## src/rtl/seg_display_port.sv

```systemverilog
// Four-digit hex display port on the MCU I/O bus: two-byte tear-free value
// capture plus multiplexed common-anode 7-segment scan with blanking.
module seg_display_port #(
  parameter logic [7:0] LO_ID        = 8'h81,
  parameter logic [7:0] HI_ID        = 8'h82,
  parameter logic [7:0] CTRL_ID      = 8'h83,
  parameter int         DIGIT_CYCLES = 50000,
  parameter int         BLANK_CYCLES = 500
) (
  input  logic       CLK,
  input  logic       RST_N,
  input  logic [7:0] PORT_ID,
  input  logic [7:0] OUT_PORT,
  input  logic       IO_STRB,
  output logic [7:0] SEGS,
  output logic [3:0] AN
);

  localparam int CNT_W = (DIGIT_CYCLES > 1) ? $clog2(DIGIT_CYCLES) : 1;
  localparam logic [CNT_W-1:0] CNT_LAST  = CNT_W'(DIGIT_CYCLES - 1);
  localparam logic [CNT_W-1:0] CNT_BLANK = CNT_W'(BLANK_CYCLES);

  logic [7:0]       shadow_hi;
  logic [15:0]      disp;
  logic [7:0]       ctrl;
  logic [CNT_W-1:0] slot_cnt;
  logic [1:0]       digit_idx;

  logic [3:0] nibble;
  logic [3:0] lz_blank;
  logic [6:0] glyph;
  logic       dp_on;
  logic [3:0] an_next;
  logic [7:0] segs_next;

  function automatic logic [6:0] hex_decode(input logic [3:0] n);
    logic [6:0] s;
    case (n)
      4'h0: s = 7'h40;
      4'h1: s = 7'h79;
      4'h2: s = 7'h24;
      4'h3: s = 7'h30;
      4'h4: s = 7'h19;
      4'h5: s = 7'h12;
      4'h6: s = 7'h02;
      4'h7: s = 7'h78;
      4'h8: s = 7'h00;
      4'h9: s = 7'h10;
      4'hA: s = 7'h08;
      4'hB: s = 7'h03;
      4'hC: s = 7'h46;
      4'hD: s = 7'h21;
      4'hE: s = 7'h06;
      default: s = 7'h0E;
    endcase
    return s;
  endfunction

  // The high byte waits in a shadow so the pair lands in disp in one edge.
  always_ff @(posedge CLK or negedge RST_N) begin
    if (!RST_N) begin
      shadow_hi <= 8'h00;
      disp      <= 16'h0000;
      ctrl      <= 8'h01;
    end else if (IO_STRB) begin
      if (PORT_ID == HI_ID)
        shadow_hi <= OUT_PORT;
      else if (PORT_ID == LO_ID)
        disp <= {shadow_hi, OUT_PORT};
      else if (PORT_ID == CTRL_ID)
        ctrl <= OUT_PORT;
    end
  end

  always_ff @(posedge CLK or negedge RST_N) begin
    if (!RST_N) begin
      slot_cnt  <= '0;
      digit_idx <= 2'd0;
    end else if (!ctrl[0]) begin
      slot_cnt  <= '0;
      digit_idx <= 2'd0;
    end else if (slot_cnt == CNT_LAST) begin
      slot_cnt  <= '0;
      digit_idx <= digit_idx + 2'd1;
    end else begin
      slot_cnt <= slot_cnt + 1'b1;
    end
  end

  // A digit is a leading zero only if it and every digit to its left are zero.
  always_comb begin
    lz_blank    = 4'b0000;
    lz_blank[3] = (disp[15:12] == 4'h0);
    lz_blank[2] = lz_blank[3] && (disp[11:8] == 4'h0);
    lz_blank[1] = lz_blank[2] && (disp[7:4] == 4'h0);

    case (digit_idx)
      2'd0:    nibble = disp[3:0];
      2'd1:    nibble = disp[7:4];
      2'd2:    nibble = disp[11:8];
      default: nibble = disp[15:12];
    endcase

    dp_on = ctrl[4 + digit_idx];
    glyph = (ctrl[1] && lz_blank[digit_idx]) ? 7'h7F : hex_decode(nibble);

    an_next   = 4'hF;
    segs_next = 8'hFF;
    if (ctrl[0] && (slot_cnt >= CNT_BLANK)) begin
      an_next[digit_idx] = 1'b0;
      segs_next          = {~dp_on, glyph};
    end
  end

  always_ff @(posedge CLK or negedge RST_N) begin
    if (!RST_N) begin
      AN   <= 4'hF;
      SEGS <= 8'hFF;
    end else begin
      AN   <= an_next;
      SEGS <= segs_next;
    end
  end

endmodule

```

## config.mk

```make
export PLATFORM = asap7
export DESIGN_NAME = seg_display_port
export DESIGN_NICKNAME = d
export VERILOG_FILES = /design/src/rtl/seg_display_port.sv
export SDC_FILE = /design/constraint.sdc
export NUM_CORES = 1
export LEC_CHECK = 0
export ABC_AREA = 1
export BUFFER_PORTS_ARGS = -buffer_cell BUFx2_ASAP7_75t_R
export CORE_ASPECT_RATIO = 1.25
export CORE_MARGIN = 1
export CORE_UTILIZATION = 38
export CORNER = BC
export DETAILED_ROUTE_END_ITERATION = 10
export PLACE_DENSITY = 0.61
export SLEW_MARGIN = 10
export SYNTH_ARGS = -nofsm -noshare
export SYNTH_HDL_FRONTEND = slang
export SYNTH_SLANG_ARGS = --single-unit
```

## constraint.sdc

```tcl
# times in ps, capacitances in fF
create_clock -name CLK -period 200 [get_ports CLK]
set_input_delay 10 -clock CLK [delete_from_list [all_inputs] [get_ports CLK]]
set_output_delay 10 -clock CLK [all_outputs]
set_load 2 [all_outputs]
```

Word level (Yosys, flattened, before mapping)
Memory sizes are Yosys's and may differ from the RTL's. Cells that the tools add are included.

Flip-flop bits (word level): 62. Bits in latches: 0. RAM bits: 0. Memory bits (read-only): 112. Word-level logic and storage cells: 52. Memories kept: 1.

Memories: (name not given) (depth 16, bits a word 7, read ports 1, clocked after memory_dff 0, write ports 0, RTL line 38) `case (n)`.

Add/sub/neg operators: 3. Multiply operators: 0. Div/mod/pow operators: 0. Order comparisons: 4. Eq/ne operators: 7. Shift operators: 0. Multiplexer cells: 14. Bitwise logic cells: 4. Reductions and logical operators: 12.

Operators with widths (number): $mux W16 (2); $eq A8 B8 Y1 const B (3); $add A16 B1 Y16 const B (1); $eq A16 B16 Y1 const B (1); $ge A16 B9 Y1 const B (1); $logic_not A4 Y1 (3); $pmux W4 S3 (1); $mux W8 (1); $mux W7 (1); $logic_and A1 B1 Y1 (5); $add A3 B2 Y4 const A (1); $lt A4 B4 Y1 const B (1); $mux W2 (2); $mux W4 (1); $not A4 Y4 (1); $reduce_and A4 Y1 (1); $bmux W1 S3 (1); $lt A2 B3 Y1 const B (1); $mux W1 (3); $not A1 Y1 (3); $reduce_and A3 Y1 (1); $add A2 B1 Y2 const B (1); $bmux W1 S2 (1); $demux W1 S2 (1); 6 further kinds (6).

Depth between registers and ports, before layout
Gate-level depths: netlist of the first run.

Depth after elaboration: 8. Gate-level depth with buffers: 10. Depth with buffers taken out: 9.

Worst setup path before layout of the first run
Ideal clock, no wire load.

Path type: reg2reg. Start point: register digit_idx[1]. End point: register SEGS[2]. Setup time: 15.0 ps. Data arrival time: 183.9 ps. Required time: 185.0 ps. Slack: 1.2 ps. Cell stages (with the launch flop): 10. Period minus slack after synthesis: 198.8 ps. Path through: DFFASRHQNx1 -> BUFx12f -> NAND2x2 -> INVx3 -> NAND2x2 -> AOI21x1 -> NAND2x1 -> NAND2x1 -> AND2x4 -> NAND2x2.

Word-level cells in the longest chain between the ends: 5. Elaborated cells between the ends (all ways): 10.

Ends and longest elaborated chain: start: declaration (RTL line 27) `logic [1:0] digit_idx;`; start signal: assignment (RTL line 84) `digit_idx <= digit_idx + 2'd1;`; $eq A2 B2 Y1 (tied with other cells) (RTL line 97) `case (digit_idx)`; $pmux W4 S3 / $mux W1 (equally long branches) (RTL line 97, 105); $mem_v2 Z16 W7 / $logic_and A1 B1 Y1 (equally long branches); $mux W7 * (RTL line 105) `glyph = (ctrl[1] && lz_blank[digit_idx]) ? 7'h7F : hex_decode(nibble);`; $mux W8 * (RTL line 109) `if (ctrl[0] && (slot_cnt >= CNT_BLANK)) begin`; named net segs_next[2] (RTL line 34) `logic [7:0] segs_next;`; end signal: assignment (RTL line 121) `SEGS <= segs_next;`; end: declaration (RTL line 15) `output logic [7:0] SEGS,`.

The timed path passes the listed nets; every way through them passes the cells marked *. The select of a mux whose other input is x is not followed. A chain may end at the register's enable or synchronous reset.

Worst setup path after layout of the first run
Start point: register digit_idx[0]. End point: register SEGS[3].

Same word-level chain as after synthesis.

==> flow_metrics.tcl, run 1 <==
set metrics [dict create \
    fin_cells 604 \
    insertion_delay_ps 45 \
    drc 0 \
    crit_path_cell_trace "BUFx6f, NAND2x2, NOR2x2, NOR2x1, AOI21x1, BUFx3, OAI21x1, NAND3x1, NAND2x1" \
    placed_area_um2 58.9 \
    cts_inserted_buffers 9 \
    status "finished, final reports clean" \
    start_kind "flip-flop" \
    netlist.top_cell.by_area "DFFASRHQNx1" \
    crit_path_max_fanout 7 \
    worstMarginPinSlew_ps 82.7 \
    p_per_area_nw_per_um2 14300 \
    cts_tree "done" \
    wire_per_inst_um 1.42 \
    ys_ff_latch 60 \
    grt_pass1_vias 3171 \
    tns_ps 0 \
    firstDrtPassIters 3 \
    syn_inst 362 \
    fp-row-count 46 \
    worstPathRequired_ps 231 \
    nets 528 \
    syn_area_um2 49.4 \
    core_um2 126 \
    max-slew-margin-rel_pct 74.1 \
    cts.sinks 60 \
    totalPowerFinal_uw 902 \
    grt_max_degree 26 \
    synth_area_leaders "DFFASRHQNx1 (46%), NAND2x1 (8.7%), NOR2x1 (7.4%)" \
    drv_cap 0 \
    drv_slew 0 \
    root_buffer "BUFx4" \
    dpl.hpwl_um 666 \
    rsz0062_at_grt "true" \
    layout_common_cells "DFFASRHQNx1 (60), TIEHIx1 (60), INVx1 (58)" \
    grt.overflow.total 0 \
    fin_crit_ps 199 \
    finalInstanceArea_um2 63.2 \
    irDropWorstVdd_v 0.00375 \
    drive_above_1_share_pct 28.7 \
    path_delay_family "simple AND/OR/NAND/NOR gates" \
    max_freq_mhz 5030 \
    drtAntennaViolNets 0 \
    area_growth_pct 27.7 \
    die_width_um 12.2 \
    timing.final.crit_share_pct 99.4 \
    place.gp.congestion 0.536 \
    hold_viol_final 0 \
    p_leak_nw 36.4 \
    yosysWarningCount 1 \
    clock_skew_ps 2.95 \
    ios 31 \
    clk_pin_slew_ps 15 \
    setup_violations 0 \
    ys.flop_type "DFFASRHQNx1" \
    crit_type "flip-flop to flip-flop" \
    cp_data_arrival_time_ps 230 \
    crit_slowest_cell "DFFASRHQNx1" \
    wl_um 860 \
    die_area_um2 180 \
    diodes 0 \
    fill_cells 693 \
    yosysUniqueCellTypes 29 \
    htreeDepth 3 \
    hold_path_class "input port to flip-flop" \
    track_usage_pct 6.36 \
    dr.first_iter.drc_count 75 \
    crit_path_max_incr_delay_ps 46 \
    avgSynthCellArea_um2 0.137 \
    crit_path_end_kind "flip-flop" \
    start_util_pct 39.2 \
    worst-path-buf-inv 2 \
    grt_pass1_wl_um 1460 \
    via_per_inst 5.51 \
    synth_top_area_share_pct 46.0 \
    port_buffers 30 \
    route.vias.total 3329 \
    dpl.cell_count 563 \
    die_h_um 14.8 \
    ys_async_sr_fraction_pct 100 \
    clockBufferDepth 2 \
    synth-seq-area-share_pct 46.0 \
]
path summary, 6_finish.rpt:
path / from / to / slack, ps / cells past startpoint
hold / removal: OUT_PORT[5] / ctrl[5] / 3 / 4
min in group asynchronous: RST_N / ctrl[0] / 3 / 3
setup reg to reg: digit_idx[0] / SEGS[3] / 1 / 9
hold reg to reg: shadow_hi[7] / disp[15] / 38 / 1
max in group asynchronous: RST_N / slot_cnt[15] / 142 / 4
setup / recovery: digit_idx[0] / SEGS[3] / 1 / 9
stage by stage:
step | hold slack [ps] | util (%) | worst slack, ps
global route | 1.00 | 50.1 | -5.20
CTS | 1.75 | 49.5 | -0.758
floorplan | -15.8 | - | 1.20
finish | 3.07 | 50.1 | 1.15
global placement | 27.1 | 46.7 | 3.56
detailed placement | 27.2 | 46.7 | 1.30
power by group:
group | internal (mW) | switching, mW | total [mW] | leakage [nW]
Clock | 0.241 | 0.155 | 0.396 | 1.60
Combinational | 0.0596 | 0.0823 | 0.142 | 27.8
Sequential | 0.351 | 0.0135 | 0.365 | 6.99
metal layers:
layer / track usage (%) / share of wire [%] / vias up / wire [µm]
M7: 0 / 0 / - / 0
M2: 13.3 / 39 / 1856 / 338
M3: 13.6 / 53 / 88 / 458
M5: 2.28 / 2.2 / 0 / 19
M1: - / - / 1370 / -
M4: 1.71 / 5.0 / 15 / 43
M6: 0 / 0 / 0 / 0
timing repair:
action,4_1_cts,5_1_grt
setup buffers,1,7
hold buffers,19,0
endpoints found under the setup margin,3,7
endpoints found under the hold margin,37,0
pin swaps,4,13
resized for setup,3,6
sequential cells by signal, summed over array words and instances (netlist names):
| register | count |
|---|---|
| disp | 16 |
| slot_cnt | 16 |
| SEGS | 8 |
| shadow_hi | 8 |
| ctrl | 6 |
| AN | 4 |
| digit_idx | 2 |
synth_stat cells (2+ instances only):
cell type / count
OA21x2: 13
NAND3x1: 2
BUFx2: 7
INVx1: 59
OAI21x1: 21
OR4x1: 5
NAND2x1: 49
INVx2: 2
OAI22x1: 2
NOR2x2: 6
DFFASRHQNx1: 60
AND2x2: 11
NAND2x2: 5
NOR2x1: 42
AO21x1: 23
AND3x1: 21
OA22x2: 2
NOR3x1: 2
AOI21x1: 20
area by class of cell:
class / instances / area (µm²) / share of cell area [%]
tie: 60 / 2.62 / 4.16
sequential: 60 / 22.7 / 36.0
timing repair buffer: 86 / 7.28 / 11.5
multi-input combinational: 229 / 23.0 / 36.4
inverter: 63 / 2.93 / 4.64
tap: 92 / 2.68 / 4.25
clock buffer: 14 / 1.91 / 3.02
cells by family (layout without fill, tap and decap cells):
| kind of cell | after synthesis | in the layout | synth area share [%] |
|---|---|---|---|
| simple gates | 146 | 146 | 28.0 |
| compound gates | 81 | 81 | 17.6 |
| buf+inv | 72 | 163 | 7.64 |
| flops | 60 | 60 | 46.0 |
| xor+xnor | 2 | 2 | 0.649 |
| other cells | 1 | 60 | 0.0885 |
tightest hold or removal path, delay by kind of cell:
kind | cells | cell delay (ps)
buf+inv | 3 | 35
compound gates | 1 | 16
No activity file was read; power rests on OpenSTA's default activity.
==> inputs of run 2 (changes only) <==
--- a/config.mk
+++ b/config.mk
@@ -12,7 +12,7 @@
 export CORE_UTILIZATION = 38
 export CORNER = BC
 export DETAILED_ROUTE_END_ITERATION = 10
-export PLACE_DENSITY = 0.61
+export PLACE_DENSITY = 0.59
 export SLEW_MARGIN = 10
 export SYNTH_ARGS = -nofsm -noshare
 export SYNTH_HDL_FRONTEND = slang
==> constraint.sdc (replaced) <==
# times in ps, capacitances in fF
create_clock -name CLK -period 250 [get_ports CLK]
set_input_delay 12.5 -clock CLK [delete_from_list [all_inputs] [get_ports CLK]]
set_output_delay 12.5 -clock CLK [all_outputs]
set_load 2 [all_outputs]
==> flow_metrics.tcl, run 2 (synthesis results as in run 1) <==
set metrics [dict create \
    grt_max_degree 35 \
    worstMarginPinSlew_ps 134 \
    swShare_pct 29.1 \
    hp-start "OUT_PORT[7]" \
    crit_path_max_fanout 7 \
    drv_slew 0 \
    r2r-end "SEGS[1]" \
    cts_inserted_buffers 9 \
    htreeDepth 3 \
    start_util_pct 39.2 \
    drc 0 \
    start_kind "flip-flop" \
    die_width_um 12.2 \
    area_growth_pct 21.2 \
    setup_violations 0 \
    grt_pass1_vias 3130 \
    clockBufferDepth 2 \
    drv_cap 0 \
    p_leak_nw 31.4 \
    crit_path_cell_trace "BUFx3, AOI21x1, NOR2x1, AOI21x1, NOR2x2, NOR2x1, AOI21x1, NAND2x2" \
    m2_length_um 324 \
    nets 498 \
    setup.reg_to_reg.worst_slack_ps 29 \
    die_h_um 14.8 \
    r2r.worst_path.cells 8 \
    insertion_delay_ps 46 \
    via_per_inst 5.55 \
    cts.sinks 60 \
    p_int_uw 502 \
    dpl.cell_count 541 \
    wire_per_inst_um 1.43 \
    p_sw_uw 206 \
    grt_pass1_wl_um 1420 \
    worstPathRequired_ps 282 \
    clk_pin_slew_ps 16 \
    whs_endpoint "ctrl[7]" \
    hold_viol_final 0 \
    timing.final.crit_share_pct 88.4 \
    crit_path_end_kind "flip-flop" \
    rsz0062_at_grt "false" \
    crit_slowest_cell "DFFASRHQNx1" \
    dr.first_iter.drc_count 64 \
    hold_path_class "input port to flip-flop" \
    fp-row-count 46 \
    grt.overflow.total 0 \
    cp_data_arrival_time_ps 253 \
    drtAntennaViolNets 0 \
    cts_tree "done" \
    port_buffers 30 \
    layout_common_cells "DFFASRHQNx1 (60), TIEHIx1 (60), INVx1 (59)" \
    cts_resized 0 \
    root_buffer "BUFx4" \
    holdWs_ps 4.64 \
    dpl.hpwl_um 648 \
    top_regs "disp x16, slot_cnt x16" \
    tns_ps 0 \
    track_usage_pct 6.17 \
    p_per_area_nw_per_um2 11800 \
    crit_path_max_incr_delay_ps 65 \
    max-slew-margin-rel_pct 58.2 \
    crit_top_cell "AOI21x1" \
    rr_startpoint "digit_idx[1]" \
    diodes 0 \
    firstDrtPassIters 3 \
    core_um2 126 \
    max_freq_mhz 4520 \
    irDropWorstVdd_v 0.00283 \
    clock_skew_ps 2.88 \
    holdPathStages 4 \
    dr_wl_m4_um 48 \
    die_area_um2 180 \
    combPwrFrac_pct 14.1 \
    crit_type "flip-flop to flip-flop" \
    ios 31 \
    place.gp.congestion 0.547 \
    fin_crit_ps 221 \
    drive_above_1_share_pct 24.2 \
    seq_power_share_pct 41.2 \
    route.vias.total 3197 \
    routed-wl-m3_um 429 \
    fin_cells 576 \
    clockPowerShare_pct 44.7 \
    wl_um 826 \
    status "finished, final reports clean" \
]
[run 2: cell types whose count changed in the layout (fill, tap and decap cells not counted), sizes merged]
cell,before,now
INV,63,65
BUF,100,70
[run 2: power by group through the flow]
stage / clock [mW] / combinational [mW] / sequential [mW]
final: 0.317 / 0.0998 / 0.292
after global routing: 0.334 / 0.106 / 0.293
after CTS: 0.323 / 0.100 / 0.292
after detailed placement: 0 / 0.0931 / 0.299
after global placement: 0 / 0.0923 / 0.299
after floorplan: 0 / 0.0717 / 0.297
[run 2: repair_timing]
item	4_1_cts	5_1_grt
hold buffers	19	0
setup buffers	0	0
endpoints found under the hold margin	39	0
[run 2: layout make-up]
| class | count | area (µm²) |
|---|---|---|
| Timing Repair Buffer | 56 | 4.18 |
| Clock inverter | 2 | 0.160 |
| Inverter | 63 | 2.86 |
| Multi-Input combinational cell | 229 | 22.9 |
| Fill cell | 703 | 66.1 |
| Sequential cell | 60 | 22.7 |
| Clock buffer | 14 | 1.81 |
| Tie cell | 60 | 2.62 |
| Tap cell | 92 | 2.68 |
[run 2: how the worst max path moves through the flow]
stage | slack (ps) | depth (start not counted) | start | end
after detailed placement | 33 | 8 | digit_idx[1] | SEGS[1]
after global routing | 22 | 8 | digit_idx[1] | SEGS[1]
after global placement | 35 | 8 | digit_idx[1] | SEGS[1]
after CTS | 29 | 8 | digit_idx[1] | SEGS[1]
final | 29 | 8 | digit_idx[1] | SEGS[1]
after floorplan | 51 | 9 | digit_idx[1] | SEGS[2]
[run 2: routing by layer]
metal,global-route usage (%),share of wire (%),up-vias
M2,13.1,39,1767
M3,12.7,52,95
M5,2.38,2.8,0
M4,1.93,5.8,23
M7,0,0,-
M6,0,0,0
M1,-,-,1312
[run 2: critical path: cells and delay by family, from the launching register on]
kind	cells	cell delay (ps)
DFF	1	65
buffers and inverters	1	27
and+or+nand+nor	4	55
AOI/OAI and AO/OA	3	58
[run 2: through the flow]
step	total power [mW]	worst slack [ps]	instance area, µm²	utilization [%]
6_report	0.709	28.9	59.9	47.5
5_1_grt	0.732	21.5	59.9	47.5
4_1_cts	0.716	28.5	59.9	47.5
3_5_place_dp	0.392	32.7	56.6	44.9
3_3_place_gp	0.392	35.5	56.6	44.9
2_1_floorplan	0.369	51.2	52.0	-
==> inputs of run 3 (changes only) <==
--- a/config.mk
+++ b/config.mk
@@ -12,7 +12,7 @@
 export CORE_UTILIZATION = 38
 export CORNER = BC
 export DETAILED_ROUTE_END_ITERATION = 10
-export PLACE_DENSITY = 0.59
+export PLACE_DENSITY_LB_ADDON = 0.3
 export SLEW_MARGIN = 10
 export SYNTH_ARGS = -nofsm -noshare
 export SYNTH_HDL_FRONTEND = slang
==> flow_metrics.tcl, run 3 (synthesis results as in run 1) <==
set metrics [dict create \
    firstDrtPassIters 3 \
    crit_slowest_cell "DFFASRHQNx1" \
    drive_above_1_share_pct 24.0 \
    grt_max_degree 26 \
    timing.final.crit_share_pct 90.7 \
    placed_area_um2 56.5 \
    multi_input_comb_area_um2 22.9 \
    hold_path_class "input port to flip-flop" \
    p_leak_nw 31.1 \
    drtAntennaViolNets 0 \
    max-slew-margin-rel_pct 69.5 \
    nets 497 \
    fp-row-count 46 \
    root_buffer "BUFx4" \
    route.vias.total 3177 \
    port_buffers 30 \
    irDropWorstVdd_v 0.00286 \
    status "finished, final reports clean" \
    cts_setup_buffers 0 \
    start_kind "flip-flop" \
    core_um2 126 \
    die_area_um2 180 \
    cts.sinks 60 \
    clockBufferDepth 2 \
    worst-path-buf-inv 1 \
    setup_violations 0 \
    fin_ws_ps 23.3 \
    drv_slew 0 \
    wl_um 820 \
    die_h_um 14.8 \
    dpl.hpwl_um 644 \
    area_growth_pct 20.9 \
    tns_ps 0 \
    clock_skew_ps 2.99 \
    totalPowerFinal_uw 697 \
    wire_per_inst_um 1.43 \
    crit_path_max_fanout 7 \
    grt.overflow.total 0 \
    path_delay_family "simple AND/OR/NAND/NOR gates" \
    cts_tree "done" \
    insertion_delay_ps 46 \
    clk_pin_slew_ps 15 \
    die_width_um 12.2 \
    cts_resized 0 \
    grt_pass1_wl_um 1400 \
    drc 0 \
    grt_pass1_vias 3068 \
    crit_path_cell_trace "NAND2x2, INVx3, NAND2x2, AOI21x1, NAND2x1, NAND2x1, AND2x4, NAND2x2" \
    cp_data_arrival_time_ps 258 \
    top_regs "disp x16, slot_cnt x16" \
    finalInstanceArea_um2 59.8 \
    worstMarginPinSlew_ps 97.5 \
    layout_common_cells "DFFASRHQNx1 (60), TIEHIx1 (60), INVx1 (59)" \
    start_util_pct 39.2 \
    via_per_inst 5.53 \
    diodes 0 \
    hold_viol_final 0 \
    ios 31 \
    regArea_um2 22.7 \
    fin_crit_ps 227 \
    cts_inserted_buffers 9 \
    crit_path_max_incr_delay_ps 70 \
    htreeDepth 3 \
    crit_type "flip-flop to flip-flop" \
    fill_cells 696 \
    p_per_area_nw_per_um2 11700 \
    crit_top_cell "NAND2x2" \
    crit_path_end_kind "flip-flop" \
    track_usage_pct 6.13 \
    rsz0062_at_grt "false" \
    holdWs_ps 4.20 \
    worstPathRequired_ps 282 \
    dr.first_iter.drc_count 77 \
    place_ws_ps 27.2 \
    max_freq_mhz 4410 \
    drv_cap 0 \
    place.gp.congestion 0.563 \
]
-- run 3: cell count changes in the layout (fill, tap and decap cells not counted) --
cell	delta
INVx4	+1
BUFx8	-1
INVx3	-1
BUFx2	+1
BUFx3	-1
-- run 3: where the power goes --
group | internal [mW] | leakage (nW) | switching, mW | total, mW
combinational | 0.0376 | 22.6 | 0.0609 | 0.0985
clock | 0.172 | 1.51 | 0.134 | 0.305
sequential | 0.281 | 6.99 | 0.0122 | 0.293
-- run 3: repair_timing --
| item | 4_1_cts | 5_1_grt |
|---|---|---|
| endpoints found under the setup margin | 0 | 0 |
| hold buffers | 19 | 0 |
| endpoints found under the hold margin | 36 | 0 |
-- run 3: final timing paths --
path                                to  slack [ps]  depth (start not counted)          from
hold reg to reg               disp[12]          37                          1  shadow_hi[4]
max in group asynchronous  slot_cnt[6]         189                          4         RST_N
setup / recovery               SEGS[1]          23                          8  digit_idx[0]
min in group asynchronous  slot_cnt[3]           6                          3         RST_N
hold / removal                 ctrl[4]           4                          4   OUT_PORT[4]
setup reg to reg               SEGS[1]          23                          8  digit_idx[0]
-- run 3: area by class of cell --
class	count	share of cell area, %
well taps	92	4.49
repair buffers	55	6.86
clock inverters	2	0.293
flip-flops and latches	60	38.1
multi-input cells	229	38.3
inverters	63	4.78
clock buffers	14	2.85
tie cells	60	4.39
-- run 3: worst register-to-register path, stage by stage (launching register included) --
cell and delay, ps:
DFFASRHQNx1 70, NAND2x2 32, INVx3 13, NAND2x2 10, AOI21x1 27, NAND2x1 26, NAND2x1 10, AND2x4 17
NAND2x2 7
-- run 3: stage by stage --
step	instances	utilization [%]
after detailed placement	540	44.8
after global placement	540	44.8
final	575	47.4
after global routing	575	47.4
after floorplan	421	-
after CTS	575	47.4
-- run 3: routing by layer --
metal	GRT usage (%)	up-vias	wire length, µm
M1	-	1310	-
M2	13.1	1756	320
M3	12.4	97	426
M4	2.15	14	52
M5	2.24	0	20
M6	0	0	0
M7	0	-	0
